File: src/rtl/floor_request_reg.sv
// Elevator button request register: per-channel synchroniser, optional debounce (BTN_DEBOUNCE_EN),
// rising-edge detect and request latch, plus direction summaries and a pending-request count.
module floor_request_reg #(
    parameter int FLOORS          = 8,
    parameter int FW              = $clog2(FLOORS),
    parameter int DEBOUNCE_CYCLES = 4,
    parameter int CW              = $clog2(3*FLOORS-1)
) (
    input  logic              clock,
    input  logic              an_reset,
    input  logic              buttons_block,
    input  logic [FLOORS-1:0] btn_in,
    input  logic [FLOORS-2:0] btn_up_out,
    input  logic [FLOORS-1:1] btn_down_out,
    input  logic [FLOORS-1:0] inactivate_in_levels,
    input  logic [FLOORS-2:0] inactivate_out_up_levels,
    input  logic [FLOORS-1:1] inactivate_out_down_levels,
    input  logic [FW-1:0]     current_floor,
    output logic [FLOORS-1:0] active_in_levels,
    output logic [FLOORS-2:0] active_out_up_levels,
    output logic [FLOORS-1:1] active_out_down_levels,
    output logic              any_above,
    output logic              any_below,
    output logic              any_here,
    output logic [CW-1:0]     pending_count
);
    // Channel layout: [FLOORS-1:0] cabin, then up buttons of floors 0..FLOORS-2, then down of 1..FLOORS-1.
    localparam int NCH = 3*FLOORS-2;

    logic [NCH-1:0] w_btn;
    logic [NCH-1:0] w_clr;
    logic [NCH-1:0] w_clean;
    logic [NCH-1:0] w_press;
    logic [NCH-1:0] w_active_next;
    logic [NCH-1:0] r_s1;
    logic [NCH-1:0] r_s2;
    logic [NCH-1:0] r_clean_d;
    logic [NCH-1:0] r_active;
    logic [FLOORS-1:0] w_req;
    logic [CW-1:0]  w_count;

    assign w_btn = {btn_down_out, btn_up_out, btn_in};
    assign w_clr = {inactivate_out_down_levels, inactivate_out_up_levels, inactivate_in_levels};

    generate
        if (DEBOUNCE_CYCLES < 1) begin : g_bad_debounce_cycles
        end
    endgenerate

`ifdef BTN_DEBOUNCE_EN
    localparam int DBW = $clog2(DEBOUNCE_CYCLES+1);

    generate
        for (genvar gi = 0; gi < NCH; gi++) begin : g_debounce
            logic [DBW-1:0] r_cnt;
            logic           r_clean;

            always_ff @(posedge clock or negedge an_reset) begin
                if (!an_reset) begin
                    r_cnt   <= '0;
                    r_clean <= 1'b0;
                end else if (r_s2[gi] == r_clean) begin
                    r_cnt <= '0;
                end else if (r_cnt == DBW'(DEBOUNCE_CYCLES-1)) begin
                    r_clean <= r_s2[gi];
                    r_cnt   <= '0;
                end else begin
                    r_cnt <= r_cnt + DBW'(1);
                end
            end

            assign w_clean[gi] = r_clean;
        end
    endgenerate
`else
    assign w_clean = r_s2;
`endif

    // A clear beats a simultaneous press; a press in a blocked cycle is simply dropped.
    assign w_press       = w_clean & ~r_clean_d;
    assign w_active_next = ~w_clr & (r_active | (w_press & {NCH{~buttons_block}}));

    always_ff @(posedge clock or negedge an_reset) begin
        if (!an_reset) begin
            r_s1      <= '0;
            r_s2      <= '0;
            r_clean_d <= '0;
            r_active  <= '0;
        end else begin
            r_s1      <= w_btn;
            r_s2      <= r_s1;
            r_clean_d <= w_clean;
            r_active  <= w_active_next;
        end
    end

    assign active_in_levels       = r_active[FLOORS-1:0];
    assign active_out_up_levels   = r_active[2*FLOORS-2:FLOORS];
    assign active_out_down_levels = r_active[3*FLOORS-3:2*FLOORS-1];

    generate
        for (genvar gi = 0; gi < FLOORS; gi++) begin : g_req
            if (gi == 0) begin : g_bottom
                assign w_req[gi] = r_active[gi] | r_active[FLOORS+gi];
            end else if (gi == FLOORS-1) begin : g_top
                assign w_req[gi] = r_active[gi] | r_active[2*FLOORS-2+gi];
            end else begin : g_mid
                assign w_req[gi] = r_active[gi] | r_active[FLOORS+gi] | r_active[2*FLOORS-2+gi];
            end
        end
    endgenerate

    // An out-of-range floor naturally puts every request below it.
    always_comb begin
        any_above = 1'b0;
        any_below = 1'b0;
        any_here  = 1'b0;
        for (int f = 0; f < FLOORS; f++) begin
            if (f < int'(current_floor)) begin
                any_below = any_below | w_req[f];
            end else if (f == int'(current_floor)) begin
                any_here = any_here | w_req[f];
            end else begin
                any_above = any_above | w_req[f];
            end
        end
    end

    always_comb begin
        w_count = '0;
        for (int i = 0; i < NCH; i++) begin
            w_count = w_count + CW'(r_active[i]);
        end
    end

    assign pending_count = w_count;

endmodule

File: config.mk
export PLATFORM = ihp-sg13g2
export DESIGN_NAME = floor_request_reg
export DESIGN_NICKNAME = d
export VERILOG_FILES = /design/src/rtl/floor_request_reg.sv
export SDC_FILE = /design/constraint.sdc
export NUM_CORES = 1
export LEC_CHECK = 0
export ABC_AREA = 1
export BUFFER_PORTS_ARGS = -buffer_cell sg13g2_buf_2
export CAP_MARGIN = 20
export CORE_MARGIN = 35
export CORE_UTILIZATION = 54
export DETAILED_ROUTE_END_ITERATION = 6
export PLACE_DENSITY = 0.81
export SYNTH_ARGS = -nofsm -noshare
export SYNTH_HDL_FRONTEND = slang
export SYNTH_SLANG_ARGS = --single-unit
File: constraint.sdc
create_clock -name clock -period 2.8 [get_ports clock]
set_clock_uncertainty 0.15 [all_clocks]
set_input_delay 0.42 -clock clock [delete_from_list [all_inputs] [get_ports clock]]
set_output_delay 0.42 -clock clock [all_outputs]
set_load 0.05 [all_outputs]
======== Yosys cells after proc, flatten, opt, wreduce, memory -nomap -nowiden ========
Index checks and enable logic that the tools add are counted.
word-level totals
  register bits ........................... 88
  bits in latches ......................... 0
  bits in writable memories ............... 0
  bits in read-only memories .............. 0
  input port bits ......................... 50
  output and inout port bits .............. 30
  word-level logic and storage cells ...... 118
  memories ................................ 0
operators by class
  add/sub/neg operators ................... 21
  multipliers ............................. 0
  div/mod/pow operators ................... 0
  magnitude comparators ................... 7
  equal/unequal tests ..................... 7
  shift-type cells ........................ 0
  mux-type cells .......................... 37
  bitwise logic cells ..................... 41
  reductions and logical operators ........ 1
operators with widths
  kind                                                        count
  adder 5 x 1 -> 5 bit                                        17
  bitwise AND 22 bit                                          3
  inverter 22 bit                                             2
  two-way mux 1 bit                                           37
  OR 1 bit                                                    34
  OR 22 bit                                                   1
  equality test 3 bit (first input constant)                  4
  less-than comparator 3 bit (first input constant)           3
  equality test 2 x 3 -> 1 bit (first input constant)         2
  less-than comparator 1 x 3 -> 1 bit (first input constant)  2
  less-than comparator 2 x 3 -> 1 bit (first input constant)  2
  adder 4 x 1 -> 5 bit                                        1
  adder 3 x 1 -> 4 bit                                        1
  adder 2 x 1 -> 3 bit                                        1
  equality test 1 x 3 -> 1 bit (first input constant)         1
  zero test 3 bit                                             1
  adder 1 x 1 -> 2 bit                                        1
  inverter 1 bit                                              1

======== Logic depth before layout (Yosys ltp) ========
Gate-level depths: netlist (run 1).
  word-level depth ........................ 23
  gate-level depth with buffers ........... 25
  mapped depth without buffers ............ 25

======== Worst setup path after synthesis (run 1) ========
OpenSTA, ideal clock, no wires.
  kind .................................... register to output
  start point ............................. register r_active[0]
  end point ............................... output pending_count[4]
  arrival ................................. 2.079 ns
  required time ........................... 2.230 ns
  slack ................................... 0.151 ns
  cell stages (with the launch flop) ...... 19
  buffers on the path ..................... 0
  cell sequence ........................... dfrbpq_1 nand2_2 nand3_1 nand3_1 nand2_1 nand2_1 nand2_1 nand2_2 nand2_1 nand2b_1 nand3_1 nand2_1 nand2_2 nand3_1 nand3_1 nand3_1 o21ai_1 nand2_2 a21oi_1
between the ends
  longest elaborated chain between the ends .. 21
ends and longest elaborated chain
  element                              line  RTL
  start: declaration                   38    logic [NCH-1:0] r_active;
  start signal: assignment             93    r_active <= w_active_next;
  adder 1 x 1 -> 2 bit                 132   w_count = w_count + CW'(r_active[i]);
  adder 2 x 1 -> 3 bit                 132
  adder 3 x 1 -> 4 bit                 132
  adder 4 x 1 -> 5 bit                 132
  adder 5 x 1 -> 5 bit (17 in series)  132
  end: declaration                     25    output logic [CW-1:0] pending_count
Every way passes these cells.

======== Worst setup path after layout (run 1) ========
  start point ............................. register r_active[13]
  end point ............................... output pending_count[2]
between the ends
  longest elaborated chain between the ends .. 9
ends and longest elaborated chain
  element                             line
  adder 5 x 1 -> 5 bit (9 in series)  132
Every way passes these cells.

==> impl_results.md, run 1 <==
* Crit path kind: register to output port
* Sequential area share after synthesis at 65.9%
* Placed cell area at 7360 um2
* Worst Setup End Kind: output port
* Inst Count DP at 433
* Num CTS Buffers at 17
* Cell area after synthesis at 6540 um2
* First-pass GRT wire length at 17600 um
* Skew-Pair Late Insertion Delay at 0.33 ns
* Post-route cell area at 8100 um2
* Total global routing overflow at 0
* Unrepaired setup endpoints after global routing: yes
* Sequential power share at 60.3%
* Clock power share at 24.8%
* DRC at 0
* Critical path peak fanout at 4
* Max-fanout violation count at 1
* Clk slew on worst S/H paths at 0.03 ns
* Max-slew violation count at 0
* Area Overhead vs Synth at 23.9%
* Core Area at 11600 um2
* Root Driver: buf_4
* Total of max-cap violations at 0
* Final worst slack at -0.0958 ns
* Gpl congestion at 0.504
* Slew @ Worst Pin at 0.257 ns
* Mapped Nets at 390
* Flops & latches, synth at 88
* Final WL at 11700 um
* I/O pin count at 80
* Synth unique cells at 22
* Startpoint types: register
* Antenna diode count at 0
* Fin cells at 479
* Post-DRT Antenna Nets at 0
* Die width at 180 um
* WP data required at 2.23 ns
* Rows at 28
* Dpl hpwl at 9750 um
* Syn Area/Cell at 19.2 um2
* Routed wire per std cell at 24.5 um
* Switching Fraction at 19.3%
* H-tree depth at 4
* Lkg Pwr at 281 nW
* WP data arrival at 2.33 ns
* Status: complete, but fails checks
* Yosys warnings at 1
* Internal at 2.35 mW
* Slew margin rel. at 89.7%
* Syn Inst Count at 340
* Die Height at 180 um
* Max Freq at 0.345 GHz
* Avg Vias per Cell at 5.42
* Initial Util at 56.2%
* Initial antenna violation count at 0
* Pre-CTS WS at 0.182 ns
* Hold Fails Final Rpt at 0
* FILL cells at 521
* Fin crit period at 2.90 ns
* First-pass detailed-route iteration total at 4
* Nets at 523
* Gr usage total at 4.91%
* Switching Power at 0.561 mW
* Iteration-0 DRC Markers at 110
* Port Buffers at 79
* PD cells at 359 nW/um2
* Die area at 32400 um2
* HP Class: input port to register
* Vias in the first global route at 2570
* Commonest non-fill, non-tap cell in the layout: dfrbpq_1
* Maximum VDD drop at 3.63 mV
* Vias at 2596
* Sink Count at 88
* Combinational Power Share at 14.9%
* CTS tree: built
* Failing checks: max-fanout violations, negative setup slack
* Maximum clock path buffer count at 2
* Most frequent cells in the layout: dfrbpq_1 (82), buf_2 (75), inv_1 (49)
* Largest net degree at the start of global routing at 17
* N_taps at 0
* Share of cells above drive strength 1 at 30.5%
* Final period util at 103%
* Final setup violation count at 3
[critical path, cell delays in order (launching register included)]
cell and delay [ns]:
dfrbpq_2 0.22, inv_4 0.03, nand2_2 0.04, nand3_1 0.12, nand2_2 0.08, xnor2_1 0.11
xnor2_1 0.17, nand3_1 0.15, nand2_1 0.07, nand2_2 0.08, nand3_1 0.07, nand2_1 0.07
nand2_2 0.05, nand2_2 0.05, nand2_2 0.04, nand3_1 0.11, o21ai_1 0.16, buf_1 0.11
xor2_1 0.13, buf_8 0.12
[final timing paths]
| kind | start | to | slack [ns] | cells after the start |
|---|---|---|---|---|
| worst min register to register | r_s1[3] | r_s2[3] | 0.04 | 0 |
| min in group asynchronous | an_reset | r_s2[16] | 0.14 | 1 |
| worst max-delay path | r_active[13] | pending_count[2] | -0.1 | 19 |
| worst min-delay path | btn_up_out[3] | r_s1[11] | 0.03 | 1 |
| max in group asynchronous | an_reset | r_s1[21] | 1.62 | 4 |
| worst max register to register | r_active[4] | r_active[4] | 2.14 | 2 |
[Yosys cell counts (all sizes together)]
library cell	number	area, um2
a21oi	38	350
a221oi	2	29.0
a22oi	1	10.8
buf	2	14.5
dfrbpq	88	4310
inv	49	287
nand2	66	548
nand2b	5	45.4
nand3	21	191
nand3b	22	279
nand4	1	10.9
nor2	11	83.5
nor2b	5	45.4
nor3	9	81.6
o21ai	7	63.5
xnor2	9	131
xor2	4	58.1
[flip-flops by register name (all words and copies together) (netlist names)]
| name | count |
|---|---|
| r_s1 | 22 |
| r_active | 22 |
| r_clean_d | 22 |
| r_s2 | 22 |
[logic make-up after synthesis]
kind of cell | count (synthesis) | synth area share [%]
simple gates | 140 | 19.6
flops | 88 | 65.9
buf+inv | 51 | 4.61
compound gates | 48 | 6.94
xor+xnor | 13 | 2.89
[layer usage]
| metal | track usage, % | routed length (um) | up-vias |
|---|---|---|---|
| Metal1 | - | - | 1452 |
| Metal2 | 13.9 | 7020 | 1084 |
| Metal4 | 0 | 431 | 0 |
| Metal3 | 6.52 | 4290 | 60 |
| Metal5 | 0 | 0 | - |
[final cells by class]
cell class,count,area [um2],area share [%]
Multi-Input combinational cell,201,1980,24.5
Clock buffer,17,392,4.84
Timing Repair Buffer,116,1070,13.2
Clock inverter,8,43.5,0.538
Sequential cell,88,4320,53.3
Inverter,49,292,3.61
[per-stage QoR]
stage                     TNS (ns)  power [mW]  utilization [%]  hold slack (ns)
after floorplan                  0        2.01                -           0.0336
after global placement           0        2.12             63.2           0.0338
after detailed placement         0        2.13             63.2           0.0342
after CTS                   -0.192        2.90             68.8           0.0158
after global routing         -1.08        3.01             69.6        0.0000536
final                       -0.219        2.91             69.6           0.0268
[timing repair]
item                                    CTS  global route
hold buffers                              0             2
endpoints found under the setup margin    3             5
resized for setup                        22            10
setup buffers                            15             7
hold endpoints to repair                  0             2
pin swaps                                20            12
[power by group through the flow]
stage	combinational (mW)	sequential, mW	clock (mW)
global route	0.474	1.76	0.783
finish	0.433	1.75	0.721
detailed placement	0.367	1.77	0
CTS	0.413	1.75	0.735
floorplan	0.224	1.79	0
global placement	0.358	1.76	0
(Power assumes the default switching activity.)
==> run 2, diff against run 1 <==
==> constraint.sdc (replaced) <==
create_clock -name clock -period 3.8 [get_ports clock]
set_clock_uncertainty 0.15 [all_clocks]
set_input_delay 0.19 -clock clock [delete_from_list [all_inputs] [get_ports clock]]
set_output_delay 0.19 -clock clock [all_outputs]
set_load 0.05 [all_outputs]
==> impl_results.md, run 2 (synthesis gave the netlist of run 1 again) <==
* Status: complete, but fails checks
* Failing checks: max-fanout violations
* Switching Fraction at 19.5% (+0.22 points)
* Antenna diode count at 0 (unchanged)
* WP data required at 3.46 ns (+1.23 ns)
* N_taps at 0 (unchanged)
* Area Overhead vs Synth at 30.4%
* CTS tree: built
* DR WL Metal4 at 509 um (+18%)
* End-of-flow core utilization at 73.3% (+3.7 points)
* Initial Util at 56.2% (unchanged)
* Sequential power share at 60.5% (+0.2 points)
* Fin crit period at 2.78 ns
* Max Freq at 0.360 GHz
* Post-DRT Antenna Nets at 0 (unchanged)
* Total of max-cap violations at 0 (unchanged)
* Avg Vias per Cell at 5.57 (+2.7%)
* Internal at 1.72 mW (-27%)
* Gpl congestion at 0.508 (+0.91%)
* Final period util at 73.0%
* PD cells at 250 nW/um2 (-30%)
* Startpoint types: register
* WP data arrival at 2.44 ns (+0.11 ns)
* Num CTS Buffers at 17 (unchanged)
* Rows at 28 (unchanged)
* WL Metal2 at 7870 um (+12%)
* Skew-Pair Late Insertion Delay at 0.33 ns (about the same)
* Clock power share at 25.4% (+0.6 points)
* Postcts setup bufs at 0 (-15)
* Slew margin rel. at 89.0% (-0.73 points)
* Commonest non-fill, non-tap cell in the layout: dfrbpq_1
* Maximum clock path buffer count at 2 (unchanged)
* Largest net degree at the start of global routing at 17 (unchanged)
* Vias in the first global route at 2808 (+9.3%)
* Die area at 32400 um2 (unchanged)
* Share of cells above drive strength 1 at 24.7% (-5.8 points)
* Nets at 547 (+4.6%)
* Core Area at 11600 um2 (unchanged)
* Worst Setup End Kind: output port
* Gr usage total at 5.38% (+0.47 points)
* Maximum VDD drop at 3.27 mV (-9.9%)
* Most frequent cells in the layout: dfrbpq_1 (88), buf_2 (79), inv_1 (50)
* I/O pin count at 80 (unchanged)
* Switching Power at 0.417 mW (-26%)
* Routed wire per std cell at 26.1 um (+6.4%)
* Final WL at 13100 um (+12%)
* Port Buffers at 79 (unchanged)
* Sink Count at 88 (unchanged)
* Setup_tns at 0 ns (+0.219 ns)
* Max-slew violation count at 0 (unchanged)
* Slew @ Worst Pin at 0.275 ns (+0.0182 ns)
* Hold Fails Final Rpt at 0 (unchanged)
* Combinational Power Share at 14.0% (-0.9 points)
* Metal3 wire length at 4740 um (+10%)
* Die Height at 180 um (unchanged)
* Inst Count DP at 433 (unchanged)
* Die width at 180 um (unchanged)
* Clk slew on worst S/H paths at 0.03 ns (about the same)
* DRC at 0 (unchanged)
* Final setup violation count at 0 (-3)
* Critical path peak fanout at 4 (unchanged)
* First-pass GRT wire length at 19600 um (+11%)
* Root Driver: buf_4
* Fin cells at 503 (+5.0%)
* Lkg Pwr at 265 nW (-5.8%)
* Total global routing overflow at 0 (unchanged)
* H-tree depth at 4 (unchanged)
* Max-fanout violation count at 1 (unchanged)
* Iteration-0 DRC Markers at 114 (+3.6%)
* Unrepaired setup endpoints after global routing: no
* Initial antenna violation count at 0 (unchanged)
* First-pass detailed-route iteration total at 4 (unchanged)
* Crit path kind: register to output port
* HP Class: input port to register
* Vias at 2801 (+7.9%)
* Dpl hpwl at 10000 um (+2.6%)
-- run 2: worst max-delay path, cell delays in order, from the launching register on --
cell	delay (ns)
dfrbpq_1	0.24
inv_2	0.06
nand2_2	0.05
nand3_1	0.10
nand3_1	0.10
nand3_1	0.13
nand2_1	0.08
nand2_2	0.06
nand2_1	0.05
nand2b_1	0.08
nand3_1	0.08
nand2_1	0.08
nand2_2	0.04
nand3_1	0.12
nand3_1	0.09
nand3_1	0.15
o21ai_1	0.21
nand2_2	0.10
nand2_2	0.05
nand2_2	0.05
nand2_2	0.03
buf_2	0.14
-- run 2: cell type report --
type | count | area, um2
Sequential cell | 88 | 4310
Clock inverter | 8 | 43.5
Inverter | 49 | 287
Multi-Input combinational cell | 201 | 1930
Fill cell | 484 | 3110
Timing Repair Buffer | 140 | 1570
Clock buffer | 17 | 392
-- run 2: stage by stage --
stage                     hold slack [ns]  total power [mW]  setup slack [ns]  area, um2
after floorplan                    0.0336              1.48              1.38       6540
after global placement             0.0337              1.56              1.48       7360
after detailed placement           0.0342              1.57              1.38       7360
after CTS                          0.0127              2.14              1.03       8530
after global routing              0.00822              2.21             0.760       8530
final                              0.0116              2.13              1.02       8530
-- run 2: timing repair --
item | CTS | global route
hold endpoints to repair | 47 | 0
setup endpoints to repair | 0 | 0
hold buffers | 45 | 0
resized for setup | 0 | 0
-- run 2: layer usage --
| layer | vias to the layer above | share of wire (%) | track usage, % |
|---|---|---|---|
| Metal5 | - | 0 | 0 |
| Metal3 | 83 | 36 | 7.10 |
| Metal4 | 0 | 3.9 | 0.172 |
| Metal1 | 1496 | - | - |
| Metal2 | 1222 | 60 | 15.1 |
-- run 2: worst paths after layout --
path	startpoint	end	slack [ns]	cells after the start
min	buttons_block	r_active[9]	0.01	4
max in group asynchronous	an_reset	r_s2[13]	2.52	5
min reg2reg	r_s1[20]	r_s2[20]	0.04	0
max reg2reg	r_s2[17]	r_active[17]	3.12	2
min in group asynchronous	an_reset	r_active[18]	0.31	2
max	r_active[1]	pending_count[3]	1.02	21
-- run 2: power by group through the flow --
stage	Sequential (mW)	Combinational (mW)	Clock (mW)
2_1_floorplan	1.32	0.165	0
3_3_place_gp	1.30	0.264	0
3_5_place_dp	1.30	0.272	0
4_1_cts	1.29	0.302	0.543
5_1_grt	1.29	0.329	0.587
6_report	1.29	0.299	0.542
==> run 3, diff against run 2 <==
CORE_UTILIZATION = 49   (was 54)
PLACE_DENSITY = 0.78   (was 0.81)
clock period = 2.4 ns   (was 3.8 ns; I/O delays follow)
==> impl_results.md, run 3 (synthesis gave the netlist of run 1 again) <==
* First-pass detailed-route iteration total at 4 (unchanged)
* Largest net degree at the start of global routing at 17 (unchanged)
* I/O pin count at 80 (unchanged)
* Inst Count DP at 434 (+0.23%)
* Share of cells above drive strength 1 at 28.5% (+3.8 points)
* CTS tree: built
* Max-fanout violation count at 1 (unchanged)
* Port Buffers at 79 (unchanged)
* Num CTS Buffers at 17 (unchanged)
* CP startpoint: r_active[1]
* DR WL Metal4 at 635 um (+25%)
* Dpl hpwl at 9970 um (-0.31%)
* Skew-Pair Late Insertion Delay at 0.33 ns (about the same)
* Critical path peak fanout at 3 (-1)
* Post-DRT Antenna Nets at 0 (unchanged)
* Slew @ Worst Pin at 0.314 ns (+0.0387 ns)
* Nets at 578 (+5.7%)
* Clk slew on worst S/H paths at 0.04 ns (about the same)
* N_taps at 0 (unchanged)
* HP Class: register to register
* R2R Path Start: r_s2[13]
* Startpoint types: register
* Crit path kind: register to output port
* Failing checks: max-fanout violations, negative setup slack
* Iteration-0 DRC Markers at 167 (+46%)
* PD cells at 389 nW/um2 (+55%)
* H-tree depth at 4 (unchanged)
* Max Freq at 0.376 GHz
* Core Area at 12600 um2 (+8.5%)
* WP data arrival at 2.39 ns (-0.05 ns)
* Routed wire per std cell at 26.0 um (-0.34%)
* Total of max-cap violations at 0 (unchanged)
* Gpl congestion at 0.511 (+0.49%)
* Max-slew violation count at 0 (unchanged)
* Total chip power at 3.48 mW (+63%)
* Maximum clock path buffer count at 2 (unchanged)
* Vias in the first global route at 2903 (+3.4%)
* Final period util at 111%
* Die width at 186 um (+3.0%)
* WP data required at 2.13 ns (-1.33 ns)
* Total global routing overflow at 0 (unchanged)
* Status: complete, but fails checks
* Lkg Pwr at 315 nW (+19%)
* Sink Count at 88 (unchanged)
* Commonest non-fill, non-tap cell in the layout: dfrbpq_1
* Area Overhead vs Synth at 37.0%
* DRC at 0 (unchanged)
* First-pass GRT wire length at 20600 um (+5.1%)
* Worst r2r dst: r_active[13]
* Most frequent cells in the layout: dfrbpq_1 (81), buf_2 (75), dlygate4sd3_1 (50)
* Initial Util at 51.8% (-4.4 points)
* Antenna diode count at 0 (unchanged)
* Final WL at 13900 um (+5.8%)
* Die area at 34400 um2 (+6.2%)
* Fin crit period at 2.66 ns
* Rows at 29 (+3.6%)
* End-of-flow core utilization at 70.9% (-2.4 points)
* Initial antenna violation count at 0 (unchanged)
* Metal3 wire length at 4670 um (-1.4%)
* Worst Setup End Kind: output port
* FF-to-FF setup slack at 1.37 ns (-1.75 ns)
* Unrepaired setup endpoints after global routing: yes
* Setup_tns at -0.872 ns (-0.872 ns)
* Die Height at 186 um (+3.0%)
* Slew margin rel. at 87.5% (-1.5 points)
* Avg Vias per Cell at 5.58 (+0.21%)
* Root Driver: buf_4
* Final worst slack at -0.263 ns (-1.29 ns)
* Pre-CTS WS at 0.0618 ns (-1.32 ns)
* WL Metal2 at 8570 um (+8.9%)
* Gr usage total at 5.47% (+0.088 points)
* Final setup violation count at 5 (+5)
* Fin cells at 534 (+6.2%)
* Hold Fails Final Rpt at 0 (unchanged)
* Maximum VDD drop at 3.48 mV (+6.5%)
* Worst setup path end: pending_count[2]
* Vias at 2980 (+6.4%)
* Worst R2R Path Depth at 3 (+1)
==> run 3: changes by cell type in the layout (fill, tap and decap cells not counted), sizes merged <==
cell,delta
buf,+26
dlygate4sd3,+5
==> run 3: how the worst min path moves through the flow <==
stage / startpoint / endpoint / slack (ns) / depth (start not counted)
4_1_cts: buttons_block / r_active[9] / 0.02 / 5
2_1_floorplan: btn_in[0] / r_s1[0] / 0.002 / 0
6_report: r_s1[16] / r_s2[16] / 0.04 / 0
5_1_grt: r_s1[16] / r_s2[16] / 0.04 / 0
3_3_place_gp: r_s1[2] / r_s2[2] / 0.03 / 0
3_5_place_dp: r_s1[10] / r_s2[10] / 0.03 / 0
==> run 3: layer usage <==
metal	global-route usage, %	up-vias	part of all wire [%]
Metal1	-	1559	-
Metal2	16.0	1318	62
Metal3	6.64	103	34
Metal4	0.256	0	4.6
Metal5	0	-	0
==> run 3: per-stage QoR <==
| step | instance area, um2 | hold WS (ns) |
|---|---|---|
| 6_report | 8960 | 0.0418 |
| 5_1_grt | 8960 | 0.0449 |
| 4_1_cts | 8850 | 0.0242 |
| 3_5_place_dp | 7370 | 0.0342 |
| 3_3_place_gp | 7370 | 0.0338 |
| 2_1_floorplan | 6540 | 0.00223 |
==> run 3: timing repair <==
action                                 CTS  global route
pin swaps                               24            20
hold buffers                            50             0
setup endpoints to repair                4             5
gates resized for setup                 28            10
endpoints found under the hold margin   47             0
setup buffers                           17            11
==> run 3: critical path, stage by stage (launching register included) <==
cell and delay [ns]:
dfrbpq_2 0.21, inv_2 0.04, nand2_2 0.05, nand2_2 0.06, nand2_1 0.04, nand3_1 0.13
buf_1 0.11, a21oi_2 0.11, xor2_1 0.15, nand2_1 0.08, nand2_2 0.05, nand2_2 0.06
nand2_2 0.06, nand2_2 0.07, nand2_2 0.05, nand2_2 0.06, nand2_1 0.05, nand2_1 0.05
nand2_1 0.05, nor2_1 0.06, o21ai_1 0.16, buf_1 0.11, xor2_1 0.14, buf_8 0.12
==> run 3: final cells by class <==
| cell class | count | area (um2) |
|---|---|---|
| sequential | 88 | 4320 |
| fill | 512 | 3670 |
| clock buffer | 17 | 392 |
| inverter | 49 | 290 |
| timing repair buffer | 171 | 1910 |
| multi-input combinational | 201 | 2000 |
| clock inverter | 8 | 43.5 |
==> run 3: power breakdown <==
part	switching, mW	internal [mW]	total [mW]
sequential	0.0235	2.02	2.05
combinational	0.327	0.255	0.581
clock	0.343	0.511	0.854
